**src/rtl/armleo_axi_mux_rw.sv**
```systemverilog
// ============================================================================
// armleo_axi_mux_rw : N-host to 1-client AXI4 mux, independent R/W arbitration
// Revision: 1.0
// ============================================================================
`default_nettype none

module armleo_axi_mux_rw #(
  parameter int HOST_NUMBER = 4,
  parameter int ADDR_WIDTH  = 32,
  parameter int DATA_WIDTH  = 32,
  parameter int ID_WIDTH    = 4,
  localparam int IDX_W        = (HOST_NUMBER > 2) ? $clog2(HOST_NUMBER) : 1,
  localparam int DATA_STROBES = DATA_WIDTH / 8,
  localparam int c_DID_W      = ID_WIDTH + IDX_W
) (
  input  logic                                    clk,
  input  logic                                    rst_n,

  input  logic [HOST_NUMBER-1:0]                  upstream_axi_awvalid,
  output logic [HOST_NUMBER-1:0]                  upstream_axi_awready,
  input  logic [HOST_NUMBER-1:0][ADDR_WIDTH-1:0]  upstream_axi_awaddr,
  input  logic [HOST_NUMBER-1:0][7:0]             upstream_axi_awlen,
  input  logic [HOST_NUMBER-1:0][2:0]             upstream_axi_awsize,
  input  logic [HOST_NUMBER-1:0][1:0]             upstream_axi_awburst,
  input  logic [HOST_NUMBER-1:0]                  upstream_axi_awlock,
  input  logic [HOST_NUMBER-1:0][ID_WIDTH-1:0]    upstream_axi_awid,
  input  logic [HOST_NUMBER-1:0][2:0]             upstream_axi_awprot,

  input  logic [HOST_NUMBER-1:0]                  upstream_axi_wvalid,
  output logic [HOST_NUMBER-1:0]                  upstream_axi_wready,
  input  logic [HOST_NUMBER-1:0][DATA_WIDTH-1:0]  upstream_axi_wdata,
  input  logic [HOST_NUMBER-1:0][DATA_STROBES-1:0] upstream_axi_wstrb,
  input  logic [HOST_NUMBER-1:0]                  upstream_axi_wlast,

  output logic [HOST_NUMBER-1:0]                  upstream_axi_bvalid,
  input  logic [HOST_NUMBER-1:0]                  upstream_axi_bready,
  output logic [HOST_NUMBER-1:0][1:0]             upstream_axi_bresp,
  output logic [HOST_NUMBER-1:0][ID_WIDTH-1:0]    upstream_axi_bid,

  input  logic [HOST_NUMBER-1:0]                  upstream_axi_arvalid,
  output logic [HOST_NUMBER-1:0]                  upstream_axi_arready,
  input  logic [HOST_NUMBER-1:0][ADDR_WIDTH-1:0]  upstream_axi_araddr,
  input  logic [HOST_NUMBER-1:0][7:0]             upstream_axi_arlen,
  input  logic [HOST_NUMBER-1:0][2:0]             upstream_axi_arsize,
  input  logic [HOST_NUMBER-1:0][1:0]             upstream_axi_arburst,
  input  logic [HOST_NUMBER-1:0]                  upstream_axi_arlock,
  input  logic [HOST_NUMBER-1:0][ID_WIDTH-1:0]    upstream_axi_arid,
  input  logic [HOST_NUMBER-1:0][2:0]             upstream_axi_arprot,

  output logic [HOST_NUMBER-1:0]                  upstream_axi_rvalid,
  input  logic [HOST_NUMBER-1:0]                  upstream_axi_rready,
  output logic [HOST_NUMBER-1:0][1:0]             upstream_axi_rresp,
  output logic [HOST_NUMBER-1:0]                  upstream_axi_rlast,
  output logic [HOST_NUMBER-1:0][DATA_WIDTH-1:0]  upstream_axi_rdata,
  output logic [HOST_NUMBER-1:0][ID_WIDTH-1:0]    upstream_axi_rid,

  output logic                                    downstream_axi_awvalid,
  input  logic                                    downstream_axi_awready,
  output logic [ADDR_WIDTH-1:0]                   downstream_axi_awaddr,
  output logic [7:0]                              downstream_axi_awlen,
  output logic [2:0]                              downstream_axi_awsize,
  output logic [1:0]                              downstream_axi_awburst,
  output logic                                    downstream_axi_awlock,
  output logic [c_DID_W-1:0]                      downstream_axi_awid,
  output logic [2:0]                              downstream_axi_awprot,

  output logic                                    downstream_axi_wvalid,
  input  logic                                    downstream_axi_wready,
  output logic [DATA_WIDTH-1:0]                   downstream_axi_wdata,
  output logic [DATA_STROBES-1:0]                 downstream_axi_wstrb,
  output logic                                    downstream_axi_wlast,

  input  logic                                    downstream_axi_bvalid,
  output logic                                    downstream_axi_bready,
  input  logic [1:0]                              downstream_axi_bresp,
  input  logic [c_DID_W-1:0]                      downstream_axi_bid,

  output logic                                    downstream_axi_arvalid,
  input  logic                                    downstream_axi_arready,
  output logic [ADDR_WIDTH-1:0]                   downstream_axi_araddr,
  output logic [7:0]                              downstream_axi_arlen,
  output logic [2:0]                              downstream_axi_arsize,
  output logic [1:0]                              downstream_axi_arburst,
  output logic                                    downstream_axi_arlock,
  output logic [c_DID_W-1:0]                      downstream_axi_arid,
  output logic [2:0]                              downstream_axi_arprot,

  input  logic                                    downstream_axi_rvalid,
  output logic                                    downstream_axi_rready,
  input  logic [1:0]                              downstream_axi_rresp,
  input  logic                                    downstream_axi_rlast,
  input  logic [DATA_WIDTH-1:0]                   downstream_axi_rdata,
  input  logic [c_DID_W-1:0]                      downstream_axi_rid
);

  typedef enum logic [1:0] {W_IDLE = 2'd0, W_ACTIVE = 2'd1, W_RESP = 2'd2} w_state_t;
  typedef enum logic [1:0] {R_IDLE = 2'd0, R_ADDR = 2'd1, R_DATA = 2'd2} r_state_t;

  w_state_t         r_wstate;
  r_state_t         r_rstate;
  logic [IDX_W-1:0] r_wsel, r_wptr, r_rsel, r_rptr;
  logic             r_aw_done, r_w_done;

  logic [IDX_W:0]   w_aw_pick, w_ar_pick;
  logic             w_aw_src_valid, w_w_src_valid, w_ar_src_valid;
  logic [ID_WIDTH-1:0] w_awid_sel, w_arid_sel;
  logic             w_aw_hs, w_w_last_hs, w_b_hs, w_ar_hs, w_r_last_hs;
  logic             w_bhit, w_bready_host, w_rhit, w_rready_host;
  logic [IDX_W-1:0] w_bprefix, w_rprefix;

  // Returns {found, index}; search begins one past the last grant and wraps.
  function automatic logic [IDX_W:0] rr_pick(input logic [HOST_NUMBER-1:0] req,
                                             input logic [IDX_W-1:0] ptr);
    logic             found;
    logic [IDX_W-1:0] idx;
    int               c;
    found = 1'b0;
    idx   = ptr;
    for (int k = 1; k <= HOST_NUMBER; k++) begin
      c = (int'(ptr) + k) % HOST_NUMBER;
      if (!found && req[c]) begin
        found = 1'b1;
        idx   = IDX_W'(c);
      end
    end
    return {found, idx};
  endfunction

  assign w_aw_pick = rr_pick(upstream_axi_awvalid, r_wptr);
  assign w_ar_pick = rr_pick(upstream_axi_arvalid, r_rptr);

  assign w_aw_hs     = downstream_axi_awvalid && downstream_axi_awready;
  assign w_w_last_hs = downstream_axi_wvalid && downstream_axi_wready && downstream_axi_wlast;
  assign w_b_hs      = downstream_axi_bvalid && downstream_axi_bready;
  assign w_ar_hs     = downstream_axi_arvalid && downstream_axi_arready;
  assign w_r_last_hs = downstream_axi_rvalid && downstream_axi_rready && downstream_axi_rlast;

  assign w_bprefix = downstream_axi_bid[c_DID_W-1:ID_WIDTH];
  assign w_rprefix = downstream_axi_rid[c_DID_W-1:ID_WIDTH];

  always_ff @(posedge clk) begin
    if (!rst_n) begin
      r_wstate  <= W_IDLE;
      r_wsel    <= '0;
      r_wptr    <= '0;
      r_aw_done <= 1'b0;
      r_w_done  <= 1'b0;
    end else begin
      case (r_wstate)
        W_IDLE: if (w_aw_pick[IDX_W]) begin
          r_wsel    <= w_aw_pick[IDX_W-1:0];
          r_wptr    <= w_aw_pick[IDX_W-1:0];
          r_aw_done <= 1'b0;
          r_w_done  <= 1'b0;
          r_wstate  <= W_ACTIVE;
        end
        W_ACTIVE: begin
          if (w_aw_hs)     r_aw_done <= 1'b1;
          if (w_w_last_hs) r_w_done  <= 1'b1;
          if ((r_aw_done || w_aw_hs) && (r_w_done || w_w_last_hs))
            r_wstate <= W_RESP;
        end
        W_RESP: if (w_b_hs) r_wstate <= W_IDLE;
        default: r_wstate <= W_IDLE;
      endcase
    end
  end

  always_ff @(posedge clk) begin
    if (!rst_n) begin
      r_rstate <= R_IDLE;
      r_rsel   <= '0;
      r_rptr   <= '0;
    end else begin
      case (r_rstate)
        R_IDLE: if (w_ar_pick[IDX_W]) begin
          r_rsel   <= w_ar_pick[IDX_W-1:0];
          r_rptr   <= w_ar_pick[IDX_W-1:0];
          r_rstate <= R_ADDR;
        end
        R_ADDR:  if (w_ar_hs) r_rstate <= R_DATA;
        R_DATA:  if (w_r_last_hs) r_rstate <= R_IDLE;
        default: r_rstate <= R_IDLE;
      endcase
    end
  end

  // Write address/data forwarding from the granted host
  always_comb begin
    downstream_axi_awaddr  = upstream_axi_awaddr[0];
    downstream_axi_awlen   = upstream_axi_awlen[0];
    downstream_axi_awsize  = upstream_axi_awsize[0];
    downstream_axi_awburst = upstream_axi_awburst[0];
    downstream_axi_awlock  = upstream_axi_awlock[0];
    downstream_axi_awprot  = upstream_axi_awprot[0];
    w_awid_sel             = upstream_axi_awid[0];
    w_aw_src_valid         = 1'b0;
    downstream_axi_wdata   = upstream_axi_wdata[0];
    downstream_axi_wstrb   = upstream_axi_wstrb[0];
    downstream_axi_wlast   = upstream_axi_wlast[0];
    w_w_src_valid          = 1'b0;
    upstream_axi_awready   = '0;
    upstream_axi_wready    = '0;
    for (int h = 0; h < HOST_NUMBER; h++) begin
      if (r_wsel == IDX_W'(h)) begin
        downstream_axi_awaddr  = upstream_axi_awaddr[h];
        downstream_axi_awlen   = upstream_axi_awlen[h];
        downstream_axi_awsize  = upstream_axi_awsize[h];
        downstream_axi_awburst = upstream_axi_awburst[h];
        downstream_axi_awlock  = upstream_axi_awlock[h];
        downstream_axi_awprot  = upstream_axi_awprot[h];
        w_awid_sel             = upstream_axi_awid[h];
        w_aw_src_valid         = upstream_axi_awvalid[h];
        downstream_axi_wdata   = upstream_axi_wdata[h];
        downstream_axi_wstrb   = upstream_axi_wstrb[h];
        downstream_axi_wlast   = upstream_axi_wlast[h];
        w_w_src_valid          = upstream_axi_wvalid[h];
        upstream_axi_awready[h] = (r_wstate == W_ACTIVE) && !r_aw_done && downstream_axi_awready;
        upstream_axi_wready[h]  = (r_wstate == W_ACTIVE) && !r_w_done && downstream_axi_wready;
      end
    end
    downstream_axi_awid   = {r_wsel, w_awid_sel};
    downstream_axi_awvalid = (r_wstate == W_ACTIVE) && !r_aw_done && w_aw_src_valid;
    downstream_axi_wvalid  = (r_wstate == W_ACTIVE) && !r_w_done && w_w_src_valid;
  end

  // Read address forwarding from the granted host
  always_comb begin
    downstream_axi_araddr  = upstream_axi_araddr[0];
    downstream_axi_arlen   = upstream_axi_arlen[0];
    downstream_axi_arsize  = upstream_axi_arsize[0];
    downstream_axi_arburst = upstream_axi_arburst[0];
    downstream_axi_arlock  = upstream_axi_arlock[0];
    downstream_axi_arprot  = upstream_axi_arprot[0];
    w_arid_sel             = upstream_axi_arid[0];
    w_ar_src_valid         = 1'b0;
    upstream_axi_arready   = '0;
    for (int h = 0; h < HOST_NUMBER; h++) begin
      if (r_rsel == IDX_W'(h)) begin
        downstream_axi_araddr  = upstream_axi_araddr[h];
        downstream_axi_arlen   = upstream_axi_arlen[h];
        downstream_axi_arsize  = upstream_axi_arsize[h];
        downstream_axi_arburst = upstream_axi_arburst[h];
        downstream_axi_arlock  = upstream_axi_arlock[h];
        downstream_axi_arprot  = upstream_axi_arprot[h];
        w_arid_sel             = upstream_axi_arid[h];
        w_ar_src_valid         = upstream_axi_arvalid[h];
        upstream_axi_arready[h] = (r_rstate == R_ADDR) && downstream_axi_arready;
      end
    end
    downstream_axi_arid    = {r_rsel, w_arid_sel};
    downstream_axi_arvalid = (r_rstate == R_ADDR) && w_ar_src_valid;
  end

  // Responses are broadcast; only the host named by the id prefix sees valid.
  // An unknown prefix is drained so the bus cannot stall.
  always_comb begin
    upstream_axi_bvalid = '0;
    upstream_axi_rvalid = '0;
    w_bhit        = 1'b0;
    w_bready_host = 1'b0;
    w_rhit        = 1'b0;
    w_rready_host = 1'b0;
    for (int h = 0; h < HOST_NUMBER; h++) begin
      upstream_axi_bresp[h] = downstream_axi_bresp;
      upstream_axi_bid[h]   = downstream_axi_bid[ID_WIDTH-1:0];
      upstream_axi_rresp[h] = downstream_axi_rresp;
      upstream_axi_rlast[h] = downstream_axi_rlast;
      upstream_axi_rdata[h] = downstream_axi_rdata;
      upstream_axi_rid[h]   = downstream_axi_rid[ID_WIDTH-1:0];
      if (w_bprefix == IDX_W'(h)) begin
        w_bhit                 = 1'b1;
        w_bready_host          = upstream_axi_bready[h];
        upstream_axi_bvalid[h] = (r_wstate == W_RESP) && downstream_axi_bvalid;
      end
      if (w_rprefix == IDX_W'(h)) begin
        w_rhit                 = 1'b1;
        w_rready_host          = upstream_axi_rready[h];
        upstream_axi_rvalid[h] = (r_rstate == R_DATA) && downstream_axi_rvalid;
      end
    end
    downstream_axi_bready = (r_wstate == W_RESP) && (w_bhit ? w_bready_host : 1'b1);
    downstream_axi_rready = (r_rstate == R_DATA) && (w_rhit ? w_rready_host : 1'b1);
  end

endmodule

`default_nettype wire

```
**config.mk**
```make
export PLATFORM = asap7
export DESIGN_NAME = armleo_axi_mux_rw
export DESIGN_NICKNAME = d
export VERILOG_FILES = /design/src/rtl/armleo_axi_mux_rw.sv
export SDC_FILE = /design/constraint.sdc
export NUM_CORES = 1
export LEC_CHECK = 0
export ABC_AREA = 1
export BUFFER_PORTS_ARGS = -buffer_cell BUFx4_ASAP7_75t_R
export CELL_PAD_IN_SITES_DETAIL_PLACEMENT = 0
export CELL_PAD_IN_SITES_GLOBAL_PLACEMENT = 1
export CORE_AREA = 1 1 33.5 33.7
export CORNER = BC
export DETAILED_ROUTE_END_ITERATION = 8
export DIE_AREA = 0 0 34.5 34.7
export PLACE_DENSITY_LB_ADDON = 0.1
export SETUP_SLACK_MARGIN = 50.0
export SYNTH_ARGS = -nofsm -noshare
export SYNTH_HDL_FRONTEND = slang
export SYNTH_SLANG_ARGS = --single-unit
```
**constraint.sdc**
```tcl
# times in ps, capacitances in fF
create_clock -name clk -period 430 [get_ports clk]
set_clock_uncertainty 10 [all_clocks]
set_input_delay 64.5 -clock clk [delete_from_list [all_inputs] [get_ports clk]]
set_output_delay 64.5 -clock clk [all_outputs]
set_load 3 [all_outputs]
```
* After elaboration in Yosys (flattened, before gate mapping)
Index checks and enable logic that the tools add are counted.
** Storage, ports and cells
- Register bits after elaboration :: 10
- Latch bits :: 0
- RAM bits :: 0
- ROM bits :: 0
- Bits of input ports :: 648
- Output and inout port bits :: 352
- Logic and storage cells :: 267
- Memories kept :: 0
** Cells by class
- Add/subtract/negate cells :: 8
- Multiply operators :: 0
- Divide/modulo/power cells :: 0
- Order comparisons :: 8
- Equality and inequality tests :: 24
- Shifts and indexed selects :: 0
- Multiplexer cells :: 154
- Bitwise operators :: 8
- Reduce and logical (&&, ||, !) cells :: 59
** Operator list (count)
- 2-to-1 mux 32 bit :: 9
- 2-to-1 mux 1 bit :: 86
- 2-to-1 mux 8 bit :: 6
- 2-to-1 mux 2 bit :: 20
- 2-to-1 mux 3 bit :: 12
- 2-to-1 mux 4 bit :: 9
- less-than comparator 3 x 4 -> 1 bit (second input constant) :: 8
- logical AND 1 bit :: 26
- == test 2 bit (second input constant) :: 10
- AND reduction 3 bit :: 6
- binary-select mux 1 bit (select 2 bit) :: 8
- inequality test 2 bit (second input constant) :: 8
- OR reduction 2 bit :: 8
- == test 2 x 1 -> 1 bit (second input constant) :: 6
- zero test 2 bit :: 6
- one-hot mux 2 bit (3 select lines) :: 2
- adder 2 x 1 -> 2 bit (second input constant) :: 4
- adder 2 bit (second input constant) :: 4
- bitwise AND 1 bit (first input constant) :: 8
- zero test 1 bit :: 8
- nonzero test 4 bit :: 2
- one-hot mux 1 bit (2 select lines) :: 2
- logical OR 1 bit :: 2
- nonzero test 2 bit :: 1

* Longest topological paths before layout
- Word-level depth :: 18
- Mapped depth :: 11
- Depth with buffers taken out :: 10

* Worst setup path before layout
No wires, ideal clock.
- Path type :: register -> output
- Start :: register, netlist name r_wptr[0]
- End :: output downstream_axi_awburst[0]
- Data arrival time :: 174.9 ps
- Data required time :: 355.5 ps
- Slack :: 180.6 ps
- Cell stages (with the launch flop) :: 8
- Cell sequence :: DFFHQNx1 BUFx12f BUFx12f NOR2x1 BUFx2 BUFx2 AO221x1 OA22x2
** RTL lines
- to (decl) :: line 62 : output logic [1:0] downstream_axi_awburst,

==> results.json <==
{
  "cts_sinks": 10,
  "yosysUniqueCellTypes": 31,
  "sw_frac_of_total_pct": 45.0,
  "worstPathMaxFanout": 53,
  "crit_type": "reg2out",
  "fin_setup_tns_ps": 0,
  "drive_gt1_share_pct": 73.6,
  "die_area_mm2": 0.00120,
  "ant_nets": 0,
  "maxSlewViolCount": 0,
  "synth_common_cells": "251 x BUFx2, 142 x OA22x2, 115 x AO21x1",
  "fin_ws_ps": 71.3,
  "cts_tree": "done",
  "syn_inst": 948,
  "drv_cap": 0,
  "final_nets": 2140,
  "cts_max_level": 1,
  "ys_dominant_reg_cell": "DFFHQNx1",
  "netlist_area_um2": 97.4,
  "antennaDiodeCount": 0,
  "grt_pass1_vias": 11800,
  "grt_max_degree": 69,
  "fin_crit_ps": 359,
  "yosysTopAreaCell": "OA22x2",
  "drc": 0,
  "worstPathCellList": "NOR2x2 > INVx1 > BUFx3 > OA22x2 > BUFx4",
  "cp-start-kind": "register",
  "clkTransAtPathRegs_ps": 9,
  "power_density_mw_per_mm2": 17400,
  "crit_arrival_ps": 284,
  "synth.net_count": 1596,
  "port_buffers": 779,
  "ys_ff_latch": 10,
  "fin_area_um2": 169,
  "core_area_mm2": 0.00105,
  "cts_max_path_buffers": 2,
  "first_pass_iters": 4,
  "ioPinCount": 1000,
  "ys_seq_area_share_pct": 2.99,
  "grt_busiest_layer": "M2",
  "setup_violations": 0,
  "m3_usage_pct": 10.6,
  "fmax_mhz": 2790,
  "crit_family": "flip-flops",
  "core.rowCount": 120,
  "drt-total-wl_um": 7220,
  "dpl_cell_area_um2": 168,
  "placed_cells": 1787,
  "synth.area.top_cells": "OA22x2 21%, BUFx2 19%, AO21x1 10%",
  "pre_cts_ws_ps": 92.6,
  "grt_setup_unrepaired": "false",
  "die_h_um": 34.7,
  "worst_path_max_delay_cell": "DFFHQNx1",
  "relSlewSlack_pct": 38.1,
  "start_util_pct": 9.26,
  "yosysTopAreaCellShare_pct": 21.3,
  "dp_hpwl_um": 6130,
  "finalPower_mw": 2.94,
  "clock_latency_ps": 33,
  "hold_viol": 0,
  "critPathBufInv": 3,
  "power_leakage_nw": 110,
  "hp-class": "reg2reg",
  "worst_slew_pin_slew_ps": 198,
  "cpPeakStageDelay_ps": 66,
  "die_x_um": 34.5,
  "ir_worst_vdd_mv": 3.64,
  "wire_per_inst_um": 4.03,
  "period_share_pct": 83.4,
  "final_cells": 1792,
  "power.internal_mw": 1.62,
  "grt_pass1_wl_um": 9320,
  "viasPerCell": 6.81,
  "num_vias": 12200,
  "syn_area_per_cell_um2": 0.103,
  "p_switching_mw": 1.32,
  "postCtsSetupRepairBufs": 0,
  "pwr-share-seq_pct": 3.1,
  "gp_congestion": 0.566,
  "area_growth_pct": 73.3,
  "grtUsageTotal_pct": 6.78,
  "cts-root-buf": "BUFx8",
  "dr.first_iter.drc_count": 237,
  "async_flop_share_pct": 0,
  "clockPowerShare_pct": 1.8,
  "grtUsagem2_pct": 13.7,
  "synth.most_common_cell": "BUFx2",
  "cp.required_ps": 356,
  "grt_use_m4_pct": 6.38,
  "end_kind": "primary output",
  "grt_overflow": 0,
  "p_comb_share_pct": 95.1,
  "numCtsBuffers": 3,
  "yosys_warnings": 1,
  "status": "finished clean"
}
worst min-delay path, stage by stage, from the launching register on:
cell and delay, ps:
DFFHQNx1 39, INVx1 8, NAND2x1 10, AOI21x1 7
per-stage QoR:
| step | util, % | hold WS [ps] |
|---|---|---|
| after global routing | 16.1 | 45.3 |
| after CTS | 16.0 | 43.9 |
| after floorplan | - | 40.3 |
| after global placement | 16.0 | 43.6 |
| final | 16.1 | 43.6 |
| after detailed placement | 16.0 | 43.0 |
state kept, by name, indices dropped and copies added, names as in the netlist:
name / flops
r_aw_done: 1
r_rptr: 2
r_rstate: 2
r_w_done: 1
r_wptr: 2
r_wstate: 2
logic make-up after synthesis:
group	after synthesis	synth area share [%]
compound gates	420	53.3
buf+inv	302	22.5
simple gates	214	20.8
flops	10	2.99
xor+xnor	2	0.359
power by group through the flow:
stage          registers, mW  clock network, mW  logic, mW
6_report              0.0914             0.0516       2.80
5_1_grt               0.0935             0.0539       2.94
4_1_cts               0.0909             0.0527       2.85
3_5_place_dp          0.0919                  0       2.84
3_3_place_gp          0.0921                  0       2.86
2_1_floorplan         0.0749                  0       1.89
final timing paths:
| kind | startpoint | to | cells past startpoint | slack (ps) |
|---|---|---|---|---|
| worst max-delay path | r_rptr[1] | downstream_axi_araddr[5] | 5 | 71 |
| worst min register to register | r_aw_done | r_aw_done | 3 | 44 |
| worst max register to register | r_rptr[1] | r_rptr[1] | 9 | 151 |
| worst min-delay path | r_aw_done | r_aw_done | 3 | 44 |
layout by cell type, fill, tap and decap left out, types with 5 or more instances in the layout:
cell type  count
INVx2          5
BUFx3         11
OAI21x1       23
OA22x2       142
AO221x1       60
AO21x1       115
DFFHQNx1       8
AO22x1        44
INVx1         34
NAND2x1       26
OA21x2        14
NAND3x1        8
NAND2x2        6
NOR2x1        25
AND2x2       113
BUFx4        779
AND3x1        24
BUFx6f         9
AOI21x1       20
NOR2x2         8
layer usage:
metal  part of all wire (%)  routed length (µm)
M7                        0                   0
M6                     0.83                  60
M5                      8.7                 627
M4                       20                1450
M3                       35                2520
M2                       36                2570
area by class of cell:
type	count	area, µm²
Multi-Input combinational cell	637	72.7
Tap cell	301	8.78
Fill cell	4498	883
Timing Repair Buffer	799	81.8
Sequential cell	10	2.95
Inverter	41	2.00
Clock buffer	4	0.642
timing repair:
action,4_1_cts,5_1_grt
setup endpoints to repair,0,45
gates resized for setup,0,3
hold buffers,0,0
No activity file was read; power rests on OpenSTA's default activity.
